--- src/rtl/traffic_light_intersection_pkg.sv ---
// Shared encodings for the two-approach intersection controller:
// state codes, lamp bundles and the state-to-lamp decode.
package traffic_light_pkg;

  typedef enum logic [2:0] {
    MAIN_GREEN  = 3'd0,
    MAIN_YELLOW = 3'd1,
    ALL_RED_1   = 3'd2,
    SIDE_GREEN  = 3'd3,
    SIDE_YELLOW = 3'd4,
    ALL_RED_2   = 3'd5,
    FLASH       = 3'd6
  } tl_state_e;

  // Lamp bundle bit order is {red, yellow, green}.
  localparam logic [2:0] LAMP_RED    = 3'b100;
  localparam logic [2:0] LAMP_YELLOW = 3'b010;
  localparam logic [2:0] LAMP_GREEN  = 3'b001;
  localparam logic [2:0] LAMP_OFF    = 3'b000;

  typedef struct packed {
    logic [2:0] main_lamp;
    logic [2:0] side_lamp;
  } tl_lamps_t;

  // Any state that does not give an approach right of way shows red on it,
  // so unknown codes fall back to both reds.
  function automatic tl_lamps_t lamp_decode(tl_state_e st, logic flash_on);
    tl_lamps_t l;
    l.main_lamp = LAMP_RED;
    l.side_lamp = LAMP_RED;
    case (st)
      MAIN_GREEN:  l.main_lamp = LAMP_GREEN;
      MAIN_YELLOW: l.main_lamp = LAMP_YELLOW;
      SIDE_GREEN:  l.side_lamp = LAMP_GREEN;
      SIDE_YELLOW: l.side_lamp = LAMP_YELLOW;
      FLASH: begin
        l.main_lamp = flash_on ? LAMP_YELLOW : LAMP_OFF;
        l.side_lamp = flash_on ? LAMP_RED : LAMP_OFF;
      end
      default: ;
    endcase
    return l;
  endfunction

endpackage

--- src/rtl/traffic_light_intersection_if.sv ---
// Request inputs and lamp outputs of the intersection controller.
// master = the side driving requests and watching lamps; slave = controller.
interface traffic_light_intersection_if;
  logic       ped_req;
  logic       flash_mode;
  logic       main_red;
  logic       main_yellow;
  logic       main_green;
  logic       side_red;
  logic       side_yellow;
  logic       side_green;
  logic       walk;
  logic [2:0] phase;

  modport master (
    output ped_req, flash_mode,
    input  main_red, main_yellow, main_green,
    input  side_red, side_yellow, side_green, walk, phase
  );

  modport slave (
    input  ped_req, flash_mode,
    output main_red, main_yellow, main_green,
    output side_red, side_yellow, side_green, walk, phase
  );
endinterface

--- src/rtl/traffic_light_intersection_timer.sv ---
// Up-counting phase timer: counts 0..limit-1, flags the last count and
// wraps to 0 there, or restarts whenever the owner clears it.
module tl_phase_timer #(
  parameter int CNT_W = 32
) (
  input  logic             clk,
  input  logic             rst_n,
  input  logic             clear,
  input  logic [CNT_W-1:0] limit,
  output logic             done,
  output logic [CNT_W-1:0] count
);

  logic [CNT_W-1:0] r_count;

  assign done  = (r_count == limit - CNT_W'(1));
  assign count = r_count;

  // Advance the count; restart on clear or after the terminal count.
  always_ff @(posedge clk or negedge rst_n) begin
    if (!rst_n)              r_count <= '0;
    else if (clear || done)  r_count <= '0;
    else                     r_count <= r_count + CNT_W'(1);
  end

endmodule

--- src/rtl/traffic_light_intersection.sv ---
// Main/side road intersection controller with all-red clearance, latched
// pedestrian request and flashing mode. Lamps and phase are registered from
// the next-state decode so they switch on the same edge as the state.
//
// state       | meaning
// MAIN_GREEN  | main road go, side red
// MAIN_YELLOW | main road clearing, side red
// ALL_RED_1   | clearance before side green
// SIDE_GREEN  | side road go, walk lit if a request was latched
// SIDE_YELLOW | side road clearing, main red
// ALL_RED_2   | clearance before main green; reset and flash-exit state
// FLASH       | main yellow / side red blinking together
module traffic_light_intersection
  import traffic_light_pkg::*;
#(
  parameter int          CNT_W             = 32,
  parameter int unsigned GREEN_CYCLES      = 500_000_000,
  parameter int unsigned YELLOW_CYCLES     = 250_000_000,
  parameter int unsigned ALL_RED_CYCLES    = 50_000_000,
  parameter int unsigned FLASH_HALF_CYCLES = 25_000_000
) (
  input logic                          clk,
  input logic                          rst_n,
  traffic_light_intersection_if.slave  tl
);

  if (GREEN_CYCLES == 0 || YELLOW_CYCLES == 0 || ALL_RED_CYCLES == 0 ||
      FLASH_HALF_CYCLES == 0) begin : g_bad_count
    $error("traffic_light_intersection: every cycle count must be at least 1");
  end
  if ((64'(GREEN_CYCLES) >> CNT_W) != 0 || (64'(YELLOW_CYCLES) >> CNT_W) != 0 ||
      (64'(ALL_RED_CYCLES) >> CNT_W) != 0 ||
      (64'(FLASH_HALF_CYCLES) >> CNT_W) != 0) begin : g_bad_width
    $error("traffic_light_intersection: CNT_W too narrow for a cycle count");
  end

  tl_state_e        r_state, w_nxt;
  logic             r_flash_on, w_flash_on_nxt;
  logic             r_ped_pending, w_ped_pending_nxt;
  logic             r_walk, w_walk_nxt;
  tl_lamps_t        r_lamps, w_lamps_nxt;
  logic             w_clear, w_done;
  logic [CNT_W-1:0] w_limit, w_count;

  // One timer serves every phase; in FLASH it times the blink half-period.
  tl_phase_timer #(.CNT_W(CNT_W)) u_timer (
    .clk   (clk),
    .rst_n (rst_n),
    .clear (w_clear),
    .limit (w_limit),
    .done  (w_done),
    .count (w_count)
  );

  // Select the length of the current phase.
  always_comb begin
    w_limit = CNT_W'(ALL_RED_CYCLES);
    case (r_state)
      MAIN_GREEN, SIDE_GREEN:   w_limit = CNT_W'(GREEN_CYCLES);
      MAIN_YELLOW, SIDE_YELLOW: w_limit = CNT_W'(YELLOW_CYCLES);
      FLASH:                    w_limit = CNT_W'(FLASH_HALF_CYCLES);
      default: ;
    endcase
  end

  // Next state, pedestrian bookkeeping and lamp decode of the next state.
  always_comb begin
    w_nxt             = r_state;
    w_flash_on_nxt    = r_flash_on;
    w_ped_pending_nxt = r_ped_pending | tl.ped_req;
    w_walk_nxt        = 1'b0;
    if (tl.flash_mode) begin
      w_nxt = FLASH;
    end else begin
      case (r_state)
        MAIN_GREEN:  if (w_done) w_nxt = MAIN_YELLOW;
        MAIN_YELLOW: if (w_done) w_nxt = ALL_RED_1;
        ALL_RED_1:   if (w_done) w_nxt = SIDE_GREEN;
        SIDE_GREEN:  if (w_done) w_nxt = SIDE_YELLOW;
        SIDE_YELLOW: if (w_done) w_nxt = ALL_RED_2;
        ALL_RED_2:   if (w_done) w_nxt = MAIN_GREEN;
        default:     w_nxt = ALL_RED_2;
      endcase
    end
    if (w_nxt == FLASH) begin
      w_ped_pending_nxt = 1'b0;
      if (r_state != FLASH) w_flash_on_nxt = 1'b1;
      else if (w_done)      w_flash_on_nxt = ~r_flash_on;
    end else if (w_nxt == SIDE_GREEN) begin
      // A request arriving on the edge into SIDE_GREEN is served immediately.
      if (r_state != SIDE_GREEN) begin
        w_walk_nxt        = r_ped_pending | tl.ped_req;
        w_ped_pending_nxt = 1'b0;
      end else begin
        w_walk_nxt = r_walk;
      end
    end
    w_lamps_nxt = lamp_decode(w_nxt, w_flash_on_nxt);
    w_clear     = (w_nxt != r_state);
  end

  // State and registered lamp outputs.
  always_ff @(posedge clk or negedge rst_n) begin
    if (!rst_n) begin
      r_state       <= ALL_RED_2;
      r_flash_on    <= 1'b1;
      r_ped_pending <= 1'b0;
      r_walk        <= 1'b0;
      r_lamps       <= '{main_lamp: LAMP_RED, side_lamp: LAMP_RED};
    end else begin
      r_state       <= w_nxt;
      r_flash_on    <= w_flash_on_nxt;
      r_ped_pending <= w_ped_pending_nxt;
      r_walk        <= w_walk_nxt;
      r_lamps       <= w_lamps_nxt;
    end
  end

  assert property (@(posedge clk) disable iff (!rst_n) w_count < w_limit);

  assign tl.main_red    = r_lamps.main_lamp[2];
  assign tl.main_yellow = r_lamps.main_lamp[1];
  assign tl.main_green  = r_lamps.main_lamp[0];
  assign tl.side_red    = r_lamps.side_lamp[2];
  assign tl.side_yellow = r_lamps.side_lamp[1];
  assign tl.side_green  = r_lamps.side_lamp[0];
  assign tl.walk        = r_walk;
  assign tl.phase       = r_state;

endmodule

--- src/flat_wrapper.sv ---
// flat-port wrapper written by rule: the top's interface ports become plain ports
module traffic_light_intersection_flat import traffic_light_pkg::*;
#(
  parameter int          CNT_W             = 32,
  parameter int unsigned GREEN_CYCLES      = 500_000_000,
  parameter int unsigned YELLOW_CYCLES     = 250_000_000,
  parameter int unsigned ALL_RED_CYCLES    = 50_000_000,
  parameter int unsigned FLASH_HALF_CYCLES = 25_000_000
)
  (clk, rst_n, tl_ped_req, tl_flash_mode, tl_main_red, tl_main_yellow, tl_main_green, tl_side_red, tl_side_yellow, tl_side_green, tl_walk, tl_phase);
  traffic_light_intersection_if tl_i ();
  input logic clk;
  input logic rst_n;
  input wire logic [$bits(tl_i.ped_req)-1:0] tl_ped_req;
  input wire logic [$bits(tl_i.flash_mode)-1:0] tl_flash_mode;
  output wire logic [$bits(tl_i.main_red)-1:0] tl_main_red;
  output wire logic [$bits(tl_i.main_yellow)-1:0] tl_main_yellow;
  output wire logic [$bits(tl_i.main_green)-1:0] tl_main_green;
  output wire logic [$bits(tl_i.side_red)-1:0] tl_side_red;
  output wire logic [$bits(tl_i.side_yellow)-1:0] tl_side_yellow;
  output wire logic [$bits(tl_i.side_green)-1:0] tl_side_green;
  output wire logic [$bits(tl_i.walk)-1:0] tl_walk;
  output wire logic [$bits(tl_i.phase)-1:0] tl_phase;
  assign tl_i.ped_req = tl_ped_req;
  assign tl_i.flash_mode = tl_flash_mode;
  assign tl_main_red = tl_i.main_red;
  assign tl_main_yellow = tl_i.main_yellow;
  assign tl_main_green = tl_i.main_green;
  assign tl_side_red = tl_i.side_red;
  assign tl_side_yellow = tl_i.side_yellow;
  assign tl_side_green = tl_i.side_green;
  assign tl_walk = tl_i.walk;
  assign tl_phase = tl_i.phase;
  traffic_light_intersection #(.CNT_W(CNT_W), .GREEN_CYCLES(GREEN_CYCLES), .YELLOW_CYCLES(YELLOW_CYCLES), .ALL_RED_CYCLES(ALL_RED_CYCLES), .FLASH_HALF_CYCLES(FLASH_HALF_CYCLES)) u_core (.clk(clk), .rst_n(rst_n), .tl(tl_i));
endmodule
--- config.mk ---
export PLATFORM = asap7
export DESIGN_NAME = traffic_light_intersection_flat
export DESIGN_NICKNAME = d
export VERILOG_FILES = /design/src/rtl/traffic_light_intersection_pkg.sv /design/src/rtl/traffic_light_intersection_if.sv /design/src/rtl/traffic_light_intersection_timer.sv /design/src/rtl/traffic_light_intersection.sv /design/src/flat_wrapper.sv
export SDC_FILE = /design/constraint.sdc
export NUM_CORES = 1
export LEC_CHECK = 0
export BUFFER_PORTS_ARGS = -buffer_cell BUFx4_ASAP7_75t_R
export CAP_MARGIN = 20
export CORE_ASPECT_RATIO = 1.25
export CORE_MARGIN = 2
export CORE_UTILIZATION = 43
export CORNER = TC
export DETAILED_ROUTE_END_ITERATION = 10
export GPL_TIMING_DRIVEN = 1
export PLACE_DENSITY = 0.64
export RECOVER_POWER = 50
export SYNTH_ARGS = -nofsm -noshare
export SYNTH_HDL_FRONTEND = slang
export SYNTH_SLANG_ARGS = --single-unit
--- constraint.sdc ---
# times in ps, capacitances in fF
create_clock -name clk -period 570 [get_ports clk]
set_input_delay 57 -clock clk [delete_from_list [all_inputs] [get_ports clk]]
set_output_delay 57 -clock clk [all_outputs]
set_load 2 [all_outputs]
==> impl_metrics.py, run 1 <==
metrics = {
    "clocking": {
        "cts_tree": "done",
        "cts-hold-fix-buffers": 0,
        "clock_tree.buffer_depth": 2,
        "root_buffer": "BUFx2",
        "htree_levels": 2,
        "cts_made_buffers": 5,
        "path_clk_slew_ps": 41,
        "clkSinkCount": 44,
        "cts_resized": 0,
        "clkLatencyLatePin_ps": 56,
        "post-cts-setup-buffers": 0,
    },
    "cells_and_area": {
        "regArea_sq_um": 16.7,
        "finalInstanceArea_sq_um": 44.0,
        "multi_input_area_sq_um": 19.9,
        "fillers": 465,
        "drive_above_1_share_pct": 23.9,
        "area_delta_synth_final_pct": 13.8,
        "antennaDiodeCount": 0,
        "nNetsFinal": 334,
    },
    "logic_synthesis": {
        "synth_cells": 279,
        "yosysWarningCount": 1,
        "synth_area_leaders": "DFFASRHQNx1, AND3x1, NAND2x1",
        "synthArstFlopShare_pct": 100,
        "yosysMostFrequentCell": "DFFASRHQNx1",
        "yosysSeqAreaShare_pct": 43.1,
        "synth_ff_type": "DFFASRHQNx1",
        "yosys-top-cells-count": "DFFASRHQNx1, AND3x1, NAND2x1, INVx1",
        "ys_ff_latch": 44,
        "synth_top_cell_by_area": "DFFASRHQNx1",
        "synth_cell_types": 31,
        "synth.avg_cell_area_sq_um": 0.139,
        "synth_area_sq_um": 38.7,
        "synth.top_cell.area_share_pct": 43.1,
    },
    "placed_design": {
        "dp_hpwl_um": 542,
        "place_congestion": 0.545,
        "portBuffers": 13,
        "post_dp_cell_area_sq_um": 43.3,
    },
    "grt": {
        "grtUsageTotal_pct": 4.92,
        "first_global_vias": 2393,
        "grt_pass1_wl_um": 1170,
        "grt_overflow": 0,
        "grt_start_max_net_pins": 45,
    },
    "routing": {
        "routed_wl_um": 712,
        "drc": 0,
        "drt-pass1-iter-count": 4,
        "num_vias": 2566,
        "vias_per_cell": 6.30,
        "drtIter0Drc": 88,
        "antenna_left": 0,
        "wl_per_cell_um": 1.75,
    },
    "critical_path": {
        "critPathKind": "flop to flop",
        "cp_cell_sequence": "OR5x1 -> OR5x1 -> OR5x1 -> OR5x1 -> OR3x1 -> OR3x1 -> XOR2x2 -> AND2x4",
        "critPathSlowestCell": "DFFASRHQNx1",
        "crit_top_cell": "OR5x1",
        "worstPathRequired_ps": 612,
        "arrival_ps": 551,
        "end_kind": "flop",
        "crit_path_max_fanout": 6,
        "cpPeakStageDelay_ps": 84,
        "worstSetupStartpointType": "flop",
    },
    "timing": {
        "holdWs_ps": 17.9,
        "tightestPinTransition_ps": 207,
        "max_clock_freq_mhz": 1960,
        "setup_viol": 0,
        "period_minus_slack_ps": 510,
        "setup_tns_ps": 0,
        "rsz0062_at_grt": "false",
        "fin_crit_sh_pct": 89.4,
        "final-hold-violation-count": 0,
        "clock_skew_ps": 5.77,
        "slew_headroom_pct": 35.3,
        "slew_viol_final": 0,
    },
    "floorplan": {
        "ios": 14,
        "die_w_um": 12.5,
        "die_h_um": 14.6,
        "rows": 38,
        "dieArea_sq_um": 182,
        "initial_core_util_pct": 44.8,
        "core_region_area_sq_um": 86.4,
    },
    "worst_hold_path": {
        "hold_class": "input port to flop",
    },
    "outcome": {
        "outcome": "finished clean",
    },
    "run": {
        "cap_violations": 0,
    },
    "pwr": {
        "power-per-cell-area_nw_per_um2": 2870,
        "vdd_ir_drop_max_uv": 1100,
        "power.leakage_nw": 30.9,
    },
}
-- critical path, delay by kind of cell (launching register included) --
| family | cells | cell delay (ps) |
|---|---|---|
| xor+xnor | 1 | 37 |
| flops | 1 | 84 |
| simple gates | 7 | 371 |
-- layout make-up --
type,count,share of cell area (%)
timing repair buffer,15,3.34
clock buffer,7,1.62
clock inverter,1,0.166
multi-input combinational,195,45.1
tie,44,4.37
inverter,25,2.48
sequential,44,37.9
tap,76,5.03
-- worst paths after layout --
kind / start / endpoint / slack, ps / cells past startpoint
worst min register to register: u_core.r_ped_pending / u_core.r_ped_pending / 63 / 2
worst max register to register: u_core.u_timer.count[0] / u_core.u_timer.count[31] / 60 / 8
min in group asynchronous: rst_n / u_core.u_timer.count[3] / 32 / 1
max in group asynchronous: rst_n / u_core.tl.phase[2] / 452 / 1
worst max-delay path: u_core.u_timer.count[0] / u_core.u_timer.count[31] / 60 / 8
worst min-delay path: tl_flash_mode / u_core.tl.side_yellow / 18 / 2
-- power breakdown --
group / internal, mW / leakage (nW) / total (mW) / switching (mW)
sequential: 0.0550 / 6.57 / 0.0566 / 0.00158
clock: 0.0214 / 0.895 / 0.0509 / 0.0295
combinational: 0.00657 / 23.4 / 0.0187 / 0.0121
-- registers in the layout, indices dropped and copies added, names as in the netlist --
name                   flops
u_core.r_flash_on          1
u_core.r_ped_pending       1
u_core.tl.main_green       1
u_core.tl.main_red         1
u_core.tl.main_yellow      1
u_core.tl.phase            3
u_core.tl.side_green       1
u_core.tl.side_red         1
u_core.tl.side_yellow      1
u_core.tl.walk             1
u_core.u_timer.count      32
-- cells by family after synthesis --
group,share of synthesized area [%]
simple gates,31.1
compound gates,14.5
flops,43.1
buf+inv,5.46
xor+xnor,5.39
fa+ha+maj,0.339
other cells,0.113
-- cell usage in the layout (no fill, tap or decap), drive strengths merged, types with 2 or more instances in the layout --
cell type,instances
DFFASRHQN,44
TIEHI,44
AND3,33
NAND2,27
INV,26
BUF,22
OR3,19
OR2,19
AO21,17
AND2,11
OAI21,10
XNOR2,8
OR5,7
NOR2,5
OA21,5
OA211,5
XOR2,5
OR4,4
AOI21,4
AND4,3
AO32,2
AOI22,2
NAND3,2
-- layer usage --
layer	vias up	routed length [um]	track usage, %
M1	1013	-	-
M2	1467	266	10.2
M3	78	399	11.0
M4	8	35	1.20
M5	0	11	1.23
M6	0	0	0
M7	-	0	0
-- metrics by stage --
step	setup slack [ps]	std cells	utilization (%)	power (mW)
2_1_floorplan	94.5	322	-	0.0729
3_3_place_gp	78.2	399	50.1	0.0774
3_5_place_dp	72.7	399	50.1	0.0775
4_1_cts	62.6	407	51.0	0.127
5_1_grt	47.3	407	50.9	0.131
6_report	60.3	407	50.9	0.126
(Power assumes the default switching activity.)
==> run 2, diff against run 1 <==
--- a/config.mk
+++ b/config.mk
@@ -11,8 +11,9 @@
 export CORE_MARGIN = 2
 export CORE_UTILIZATION = 43
 export CORNER = TC
+export CTS_CLUSTER_DIAMETER = 40
 export DETAILED_ROUTE_END_ITERATION = 10
-export GPL_TIMING_DRIVEN = 1
+export GPL_TIMING_DRIVEN = 0
 export PLACE_DENSITY = 0.64
 export RECOVER_POWER = 50
 export SYNTH_ARGS = -nofsm -noshare
==> run 2 against run 1 <==
Against the previous run: die area did not move; critical endpoint unchanged; via count rose by 3.0%; critical path type unchanged; combinational power rose by 6%; cell area rose by 1.4%; global-route usage barely moved; clock power fell by 7.3%; flip-flop and latch count did not move; cell count rose by 2.5%; count of clock-buffer cells in the layout fell by 1; first-iteration DRC count fell by 65%; sequential share of layout area fell by 0.52 points; core utilization rose by 0.71 points.
==> impl_metrics.py, run 2 (synthesized netlist as in run 1, its figures left out) <==
metrics = {
    "outcome": {
        "outcome": "finished clean",
    },
    "grt": {
        "grt_pass1_wl_um": 1160,
        "first_global_vias": 2391,
        "grt_start_max_net_pins": 45,
        "grt_overflow": 0,
        "grtUsageTotal_pct": 4.96,
    },
    "routing": {
        "wl_per_cell_um": 1.73,
        "drt-pass1-iter-count": 4,
        "drc": 0,
        "route.m4.wl_um": 39,
        "num_vias": 2642,
        "antenna_left": 0,
        "drtIter0Drc": 31,
        "routed_wl_um": 721,
        "wl_m3_um": 398,
        "drt-m2-wl_um": 266,
        "vias_per_cell": 6.34,
    },
    "worst_hold_path": {
        "worst_hold_startpoint": "tl_flash_mode",
        "holdPathEnd": "u_core.tl.side_yellow",
        "hold_class": "input port to flop",
        "timing.hold.worst_path_depth": 2,
    },
    "timing": {
        "setup_tns_ps": 0,
        "setup_viol": 0,
        "fin_crit_sh_pct": 89.6,
        "final-hold-violation-count": 0,
        "period_minus_slack_ps": 511,
        "max_clock_freq_mhz": 1960,
        "tightestPinTransition_ps": 203,
        "slew_viol_final": 0,
        "rsz0062_at_grt": "false",
        "slew_headroom_pct": 36.6,
        "clock_skew_ps": 6.16,
    },
    "pwr": {
        "power-per-cell-area_nw_per_um2": 2760,
        "combPwrFrac_pct": 16.2,
        "p_int_uw": 79.2,
        "power.leakage_nw": 31.8,
        "seqPwrFrac_pct": 45.5,
        "power.switching_uw": 43.9,
        "vdd_ir_drop_max_uv": 993,
        "p_sw_share_pct": 35.6,
        "pwr-share-clk_pct": 38.3,
    },
    "clocking": {
        "htree_levels": 2,
        "cts-hold-fix-buffers": 0,
        "post-cts-setup-buffers": 0,
        "cts_made_buffers": 5,
        "cts_tree": "done",
        "clkLatencyLatePin_ps": 57,
        "cts_resized": 0,
        "path_clk_slew_ps": 41,
        "clkSinkCount": 44,
        "root_buffer": "BUFx2",
        "clock_tree.buffer_depth": 2,
    },
    "cells_and_area": {
        "layout_common_cells": "DFFASRHQNx1, TIEHIx1, AND3x1",
        "largest_register_ffs": 32,
        "nNetsFinal": 345,
        "drive_above_1_share_pct": 26.1,
        "final_util_pct": 51.7,
        "area_delta_synth_final_pct": 15.4,
        "antennaDiodeCount": 0,
    },
    "floorplan": {
        "core_region_area_sq_um": 86.4,
        "initial_core_util_pct": 44.8,
        "die_w_um": 12.5,
        "die_h_um": 14.6,
        "ios": 14,
        "dieArea_sq_um": 182,
        "rows": 38,
    },
    "critical_path": {
        "worstSetupStartpointType": "flop",
        "critPathKind": "flop to flop",
        "worstPathRequired_ps": 613,
        "rrSetupSlack_ps": 59,
        "arrival_ps": 553,
        "r2r-end": "u_core.u_timer.count[31]",
        "crit_path_max_fanout": 6,
        "rr_startpoint": "u_core.u_timer.count[0]",
        "end_kind": "flop",
        "reg2regPathDepth": 8,
    },
    "placed_design": {
        "place_congestion": 0.551,
        "portBuffers": 12,
        "dp_hpwl_um": 551,
    },
    "run": {
        "cap_violations": 0,
    },
}
==> run 2: cell count changes in the layout (fill, tap and decap cells not counted), sizes merged <==
cell  delta
BUF     +10
==> run 2: metal layers <==
layer,GRT usage [%],vias to the layer above,share of wire [%]
M1,-,1034,-
M2,9.69,1514,37
M3,11.3,83,55
M4,1.36,11,5.4
M5,1.45,0,2.2
M6,0,0,0
M7,0,-,0
==> run 2: layout make-up <==
| cell class | count | area [sq um] |
|---|---|---|
| plain buffers | 14 | 1.02 |
| repair buffers | 12 | 1.20 |
| fillers | 493 | 41.8 |
| well taps | 76 | 2.22 |
| inverters | 25 | 1.09 |
| multi-input cells | 195 | 19.9 |
| tie cells | 44 | 1.92 |
| clock inverters | 1 | 0.0875 |
| flip-flops and latches | 44 | 16.7 |
| clock buffers | 6 | 0.569 |
==> run 2: power groups by stage <==
stage | logic, mW | registers, mW | clock network (mW)
6_report | 0.0199 | 0.0560 | 0.0472
3_3_place_gp | 0.0200 | 0.0581 | 0
4_1_cts | 0.0201 | 0.0560 | 0.0480
2_1_floorplan | 0.0148 | 0.0580 | 0
3_5_place_dp | 0.0200 | 0.0582 | 0
5_1_grt | 0.0212 | 0.0561 | 0.0502
==> run 2: worst max-delay path, stage by stage, from the launching register on <==
cell         delay, ps
DFFASRHQNx1         84
OR5x1               71
OR5x1               70
OR5x1               68
OR5x1               64
OR3x1               46
OR3x1               38
XOR2x2              36
AND2x4              18
==> run 2: how the worst max path moves through the flow <==
stage	startpoint	to	slack (ps)	cells past startpoint
floorplan	u_core.u_timer.count[0]	u_core.u_timer.count[31]	94	8
global placement	u_core.u_timer.count[0]	u_core.u_timer.count[31]	70	8
detailed placement	u_core.u_timer.count[0]	u_core.u_timer.count[31]	70	8
CTS	u_core.u_timer.count[0]	u_core.u_timer.count[31]	60	8
global route	u_core.u_timer.count[0]	u_core.u_timer.count[31]	49	8
finish	u_core.u_timer.count[0]	u_core.u_timer.count[31]	59	8
==> run 2: through the flow <==
| step | setup WS (ps) | cells | hold slack (ps) | instance area, sq um | power, mW |
|---|---|---|---|---|---|
| 2_1_floorplan | 94.5 | 322 | 30.3 | 40.6 | 0.0729 |
| 3_3_place_gp | 70.2 | 410 | 66.1 | 44.0 | 0.0781 |
| 3_5_place_dp | 70.3 | 410 | 67.1 | 44.0 | 0.0782 |
| 4_1_cts | 60.5 | 417 | 12.7 | 44.7 | 0.124 |
| 5_1_grt | 48.8 | 417 | 14.7 | 44.6 | 0.127 |
| 6_report | 59.1 | 417 | 17.9 | 44.6 | 0.123 |
==> run 3, diff against run 2 <==
--- a/config.mk
+++ b/config.mk
@@ -5,6 +5,7 @@
 export SDC_FILE = /design/constraint.sdc
 export NUM_CORES = 1
 export LEC_CHECK = 0
+export ABC_AREA = 1
 export BUFFER_PORTS_ARGS = -buffer_cell BUFx4_ASAP7_75t_R
 export CAP_MARGIN = 20
 export CORE_ASPECT_RATIO = 1.25
==> constraint.sdc (replaced) <==
# times in ps, capacitances in fF
create_clock -name clk -period 570 [get_ports clk]
set_input_delay 85.5 -clock clk [delete_from_list [all_inputs] [get_ports clk]]
set_output_delay 85.5 -clock clk [all_outputs]
set_load 2 [all_outputs]
==> run 3 against run 2 <==
Against the previous run: setup slack improved by 46 ps; power increased by 19%; first-iteration DRC count increased by 65%; flip-flop and latch count unchanged.
==> impl_metrics.py, run 3 <==
metrics = {
    "logic_synthesis": {
        "synth.avg_cell_area_sq_um": 0.143,
        "synth_ff_type": "DFFASRHQNx1",
        "yosys-top-cells-count": "INVx1, DFFASRHQNx1, NAND2x1, NOR2x2, NOR2x1",
        "synthArstFlopShare_pct": 100,
        "synth.top_cell.area_share_pct": 32.0,
        "synth_cell_types": 30,
        "synth_area_leaders": "DFFASRHQNx1, NOR2x2, XOR2x2",
        "synth_cells": 363,
        "yosysWarningCount": 1,
        "synth_top_cell_by_area": "DFFASRHQNx1",
        "yosysSeqAreaShare_pct": 32.0,
        "synth_area_sq_um": 52.1,
        "yosysMostFrequentCell": "INVx1",
        "ys_ff_latch": 44,
    },
    "routing": {
        "vias_per_cell": 5.77,
        "routed_wl_um": 831,
        "drt-pass1-iter-count": 2,
        "antenna_left": 0,
        "drtIter0Drc": 51,
        "wl_per_cell_um": 1.62,
        "drc": 0,
        "num_vias": 2968,
    },
    "clocking": {
        "clkSinkCount": 44,
        "htree_levels": 2,
        "clkLatencyLatePin_ps": 59,
        "cts_made_buffers": 5,
        "path_clk_slew_ps": 26,
        "cts_tree": "done",
        "root_buffer": "BUFx4",
        "clock_tree.buffer_depth": 2,
        "cts-hold-fix-buffers": 0,
        "post-cts-setup-buffers": 0,
        "cts_resized": 0,
    },
    "floorplan": {
        "core_region_area_sq_um": 116,
        "ios": 14,
        "die_h_um": 16.3,
        "rows": 44,
        "die_w_um": 13.8,
        "initial_core_util_pct": 44.8,
        "dieArea_sq_um": 226,
    },
    "cells_and_area": {
        "layout_commonest_cell": "INVx1",
        "finalInstanceArea_sq_um": 58.5,
        "largest_register_ffs": 32,
        "antennaDiodeCount": 0,
        "layout_common_cells": "INVx1, NAND2x1, DFFASRHQNx1, TIEHIx1, NOR2x2",
        "final_util_pct": 50.4,
        "finalNonFillerCells": 514,
        "nNetsFinal": 429,
        "area_delta_synth_final_pct": 12.5,
        "drive_above_1_share_pct": 30.5,
    },
    "timing": {
        "clock_skew_ps": 4.05,
        "slew_headroom_pct": 34.0,
        "max_clock_freq_mhz": 2150,
        "period_minus_slack_ps": 465,
        "setup_ws_ps": 105,
        "fin_crit_sh_pct": 81.5,
        "setup_tns_ps": 0,
        "setup_viol": 0,
        "tightestPinTransition_ps": 211,
        "slew_viol_final": 0,
        "final-hold-violation-count": 0,
        "rsz0062_at_grt": "false",
    },
    "pwr": {
        "p_sw_share_pct": 37.2,
        "vdd_ir_drop_max_uv": 926,
        "power-per-cell-area_nw_per_um2": 2500,
        "seqPwrFrac_pct": 38.8,
        "power.leakage_nw": 43.4,
        "pwr-share-clk_pct": 37.3,
        "combPwrFrac_pct": 23.9,
        "p_int_uw": 92.0,
        "power.switching_uw": 54.6,
    },
    "placed_design": {
        "post_dp_cell_area_sq_um": 57.7,
        "place_inst": 506,
        "dp_hpwl_um": 679,
        "pre_cts_slack_ps": 112,
        "place_congestion": 0.563,
        "portBuffers": 12,
    },
    "grt": {
        "grt_overflow": 0,
        "grt_pass1_wl_um": 1400,
        "grt_start_max_net_pins": 45,
        "grtUsageTotal_pct": 4.72,
        "first_global_vias": 2903,
    },
    "worst_hold_path": {
        "hold_class": "input port to flop",
    },
    "critical_path": {
        "end_kind": "flop",
        "worstSetupStartpointType": "flop",
        "critPathKind": "flop to flop",
        "crit_path_max_fanout": 10,
        "worstPathRequired_ps": 611,
        "arrival_ps": 506,
    },
    "run": {
        "cap_violations": 0,
    },
    "outcome": {
        "outcome": "finished clean",
    },
}
[run 3: changes by cell type in the layout (fill, tap and decap cells not counted), moves of 10 or more]
cell,delta
NAND2x1,+17
OAI21x1,+14
XOR2x2,+24
INVx1,+24
OR2x2,-19
AND3x1,-25
NOR2x1,+31
NOR2x2,+37
BUFx2,-15
NAND2x2,+10
OR3x1,-10
[run 3: stage by stage]
stage	power, mW	hold WS, ps
2_1_floorplan	0.0881	58.8
3_3_place_gp	0.0939	72.0
3_5_place_dp	0.0942	75.1
4_1_cts	0.149	43.4
5_1_grt	0.153	52.1
6_report	0.147	54.0
[run 3: routing by layer]
layer	GRT usage (%)	wire length, um
M7	0	0
M6	0	0
M2	9.56	308
M5	1.37	22
M4	1.05	29
M3	10.7	471
[run 3: area by class of cell]
| type | count | area (sq um) |
|---|---|---|
| plain buffers | 10 | 2.06 |
| clock buffers | 7 | 0.758 |
| clock inverters | 1 | 0.0875 |
| fillers | 609 | 57.6 |
| inverters | 56 | 2.58 |
| multi-input cells | 252 | 30.7 |
| flip-flops and latches | 44 | 16.7 |
| well taps | 88 | 2.57 |
| tie cells | 44 | 1.92 |
| repair buffers | 12 | 1.20 |
[run 3: cells by family (layout without fill, tap and decap cells)]
kind of cell	Yosys count	count (layout)	synth area share (%)
simple gates	172	172	38.5
buf+inv	66	86	8.91
compound gates	47	47	10.2
flops	44	44	32.0
xor+xnor	33	33	10.2
other cells	1	44	0.0840
[run 3: final timing paths]
path                                 startpoint                 endpoint  slack (ps)  depth (start not counted)
setup / recovery             u_core.tl.phase[0]  u_core.u_timer.count[9]         105                         15
hold / removal                       tl_ped_req     u_core.r_ped_pending          54                          3
setup reg to reg             u_core.tl.phase[0]  u_core.u_timer.count[9]         105                         15
hold reg to reg            u_core.r_ped_pending     u_core.r_ped_pending          73                          3
max in group asynchronous                 rst_n       u_core.tl.phase[0]         415                          1
min in group asynchronous                 rst_n  u_core.u_timer.count[4]          61                          1
[run 3: critical path, stage by stage, from the launching register on]
cell and delay (ps):
DFFASRHQNx1 92, BUFx12f 35, NAND2x2 19, BUFx12f 26, NAND2x2 15, OAI21x1 14, NAND2x1 22, NOR2x1 18
NAND2x1 22, NOR3x2 23, AOI21x1 20, NAND2x2 17, AOI21x1 17, OAI21x1 39, BUFx12f 40, NOR2x2 11
[run 3: power by group through the flow]
stage / combinational, mW / sequential (mW) / clock [mW]
after floorplan: 0.0295 / 0.0587 / 0
after global placement: 0.0351 / 0.0588 / 0
after detailed placement: 0.0354 / 0.0588 / 0
after CTS: 0.0354 / 0.0569 / 0.0563
after global routing: 0.0370 / 0.0570 / 0.0592
final: 0.0350 / 0.0569 / 0.0547
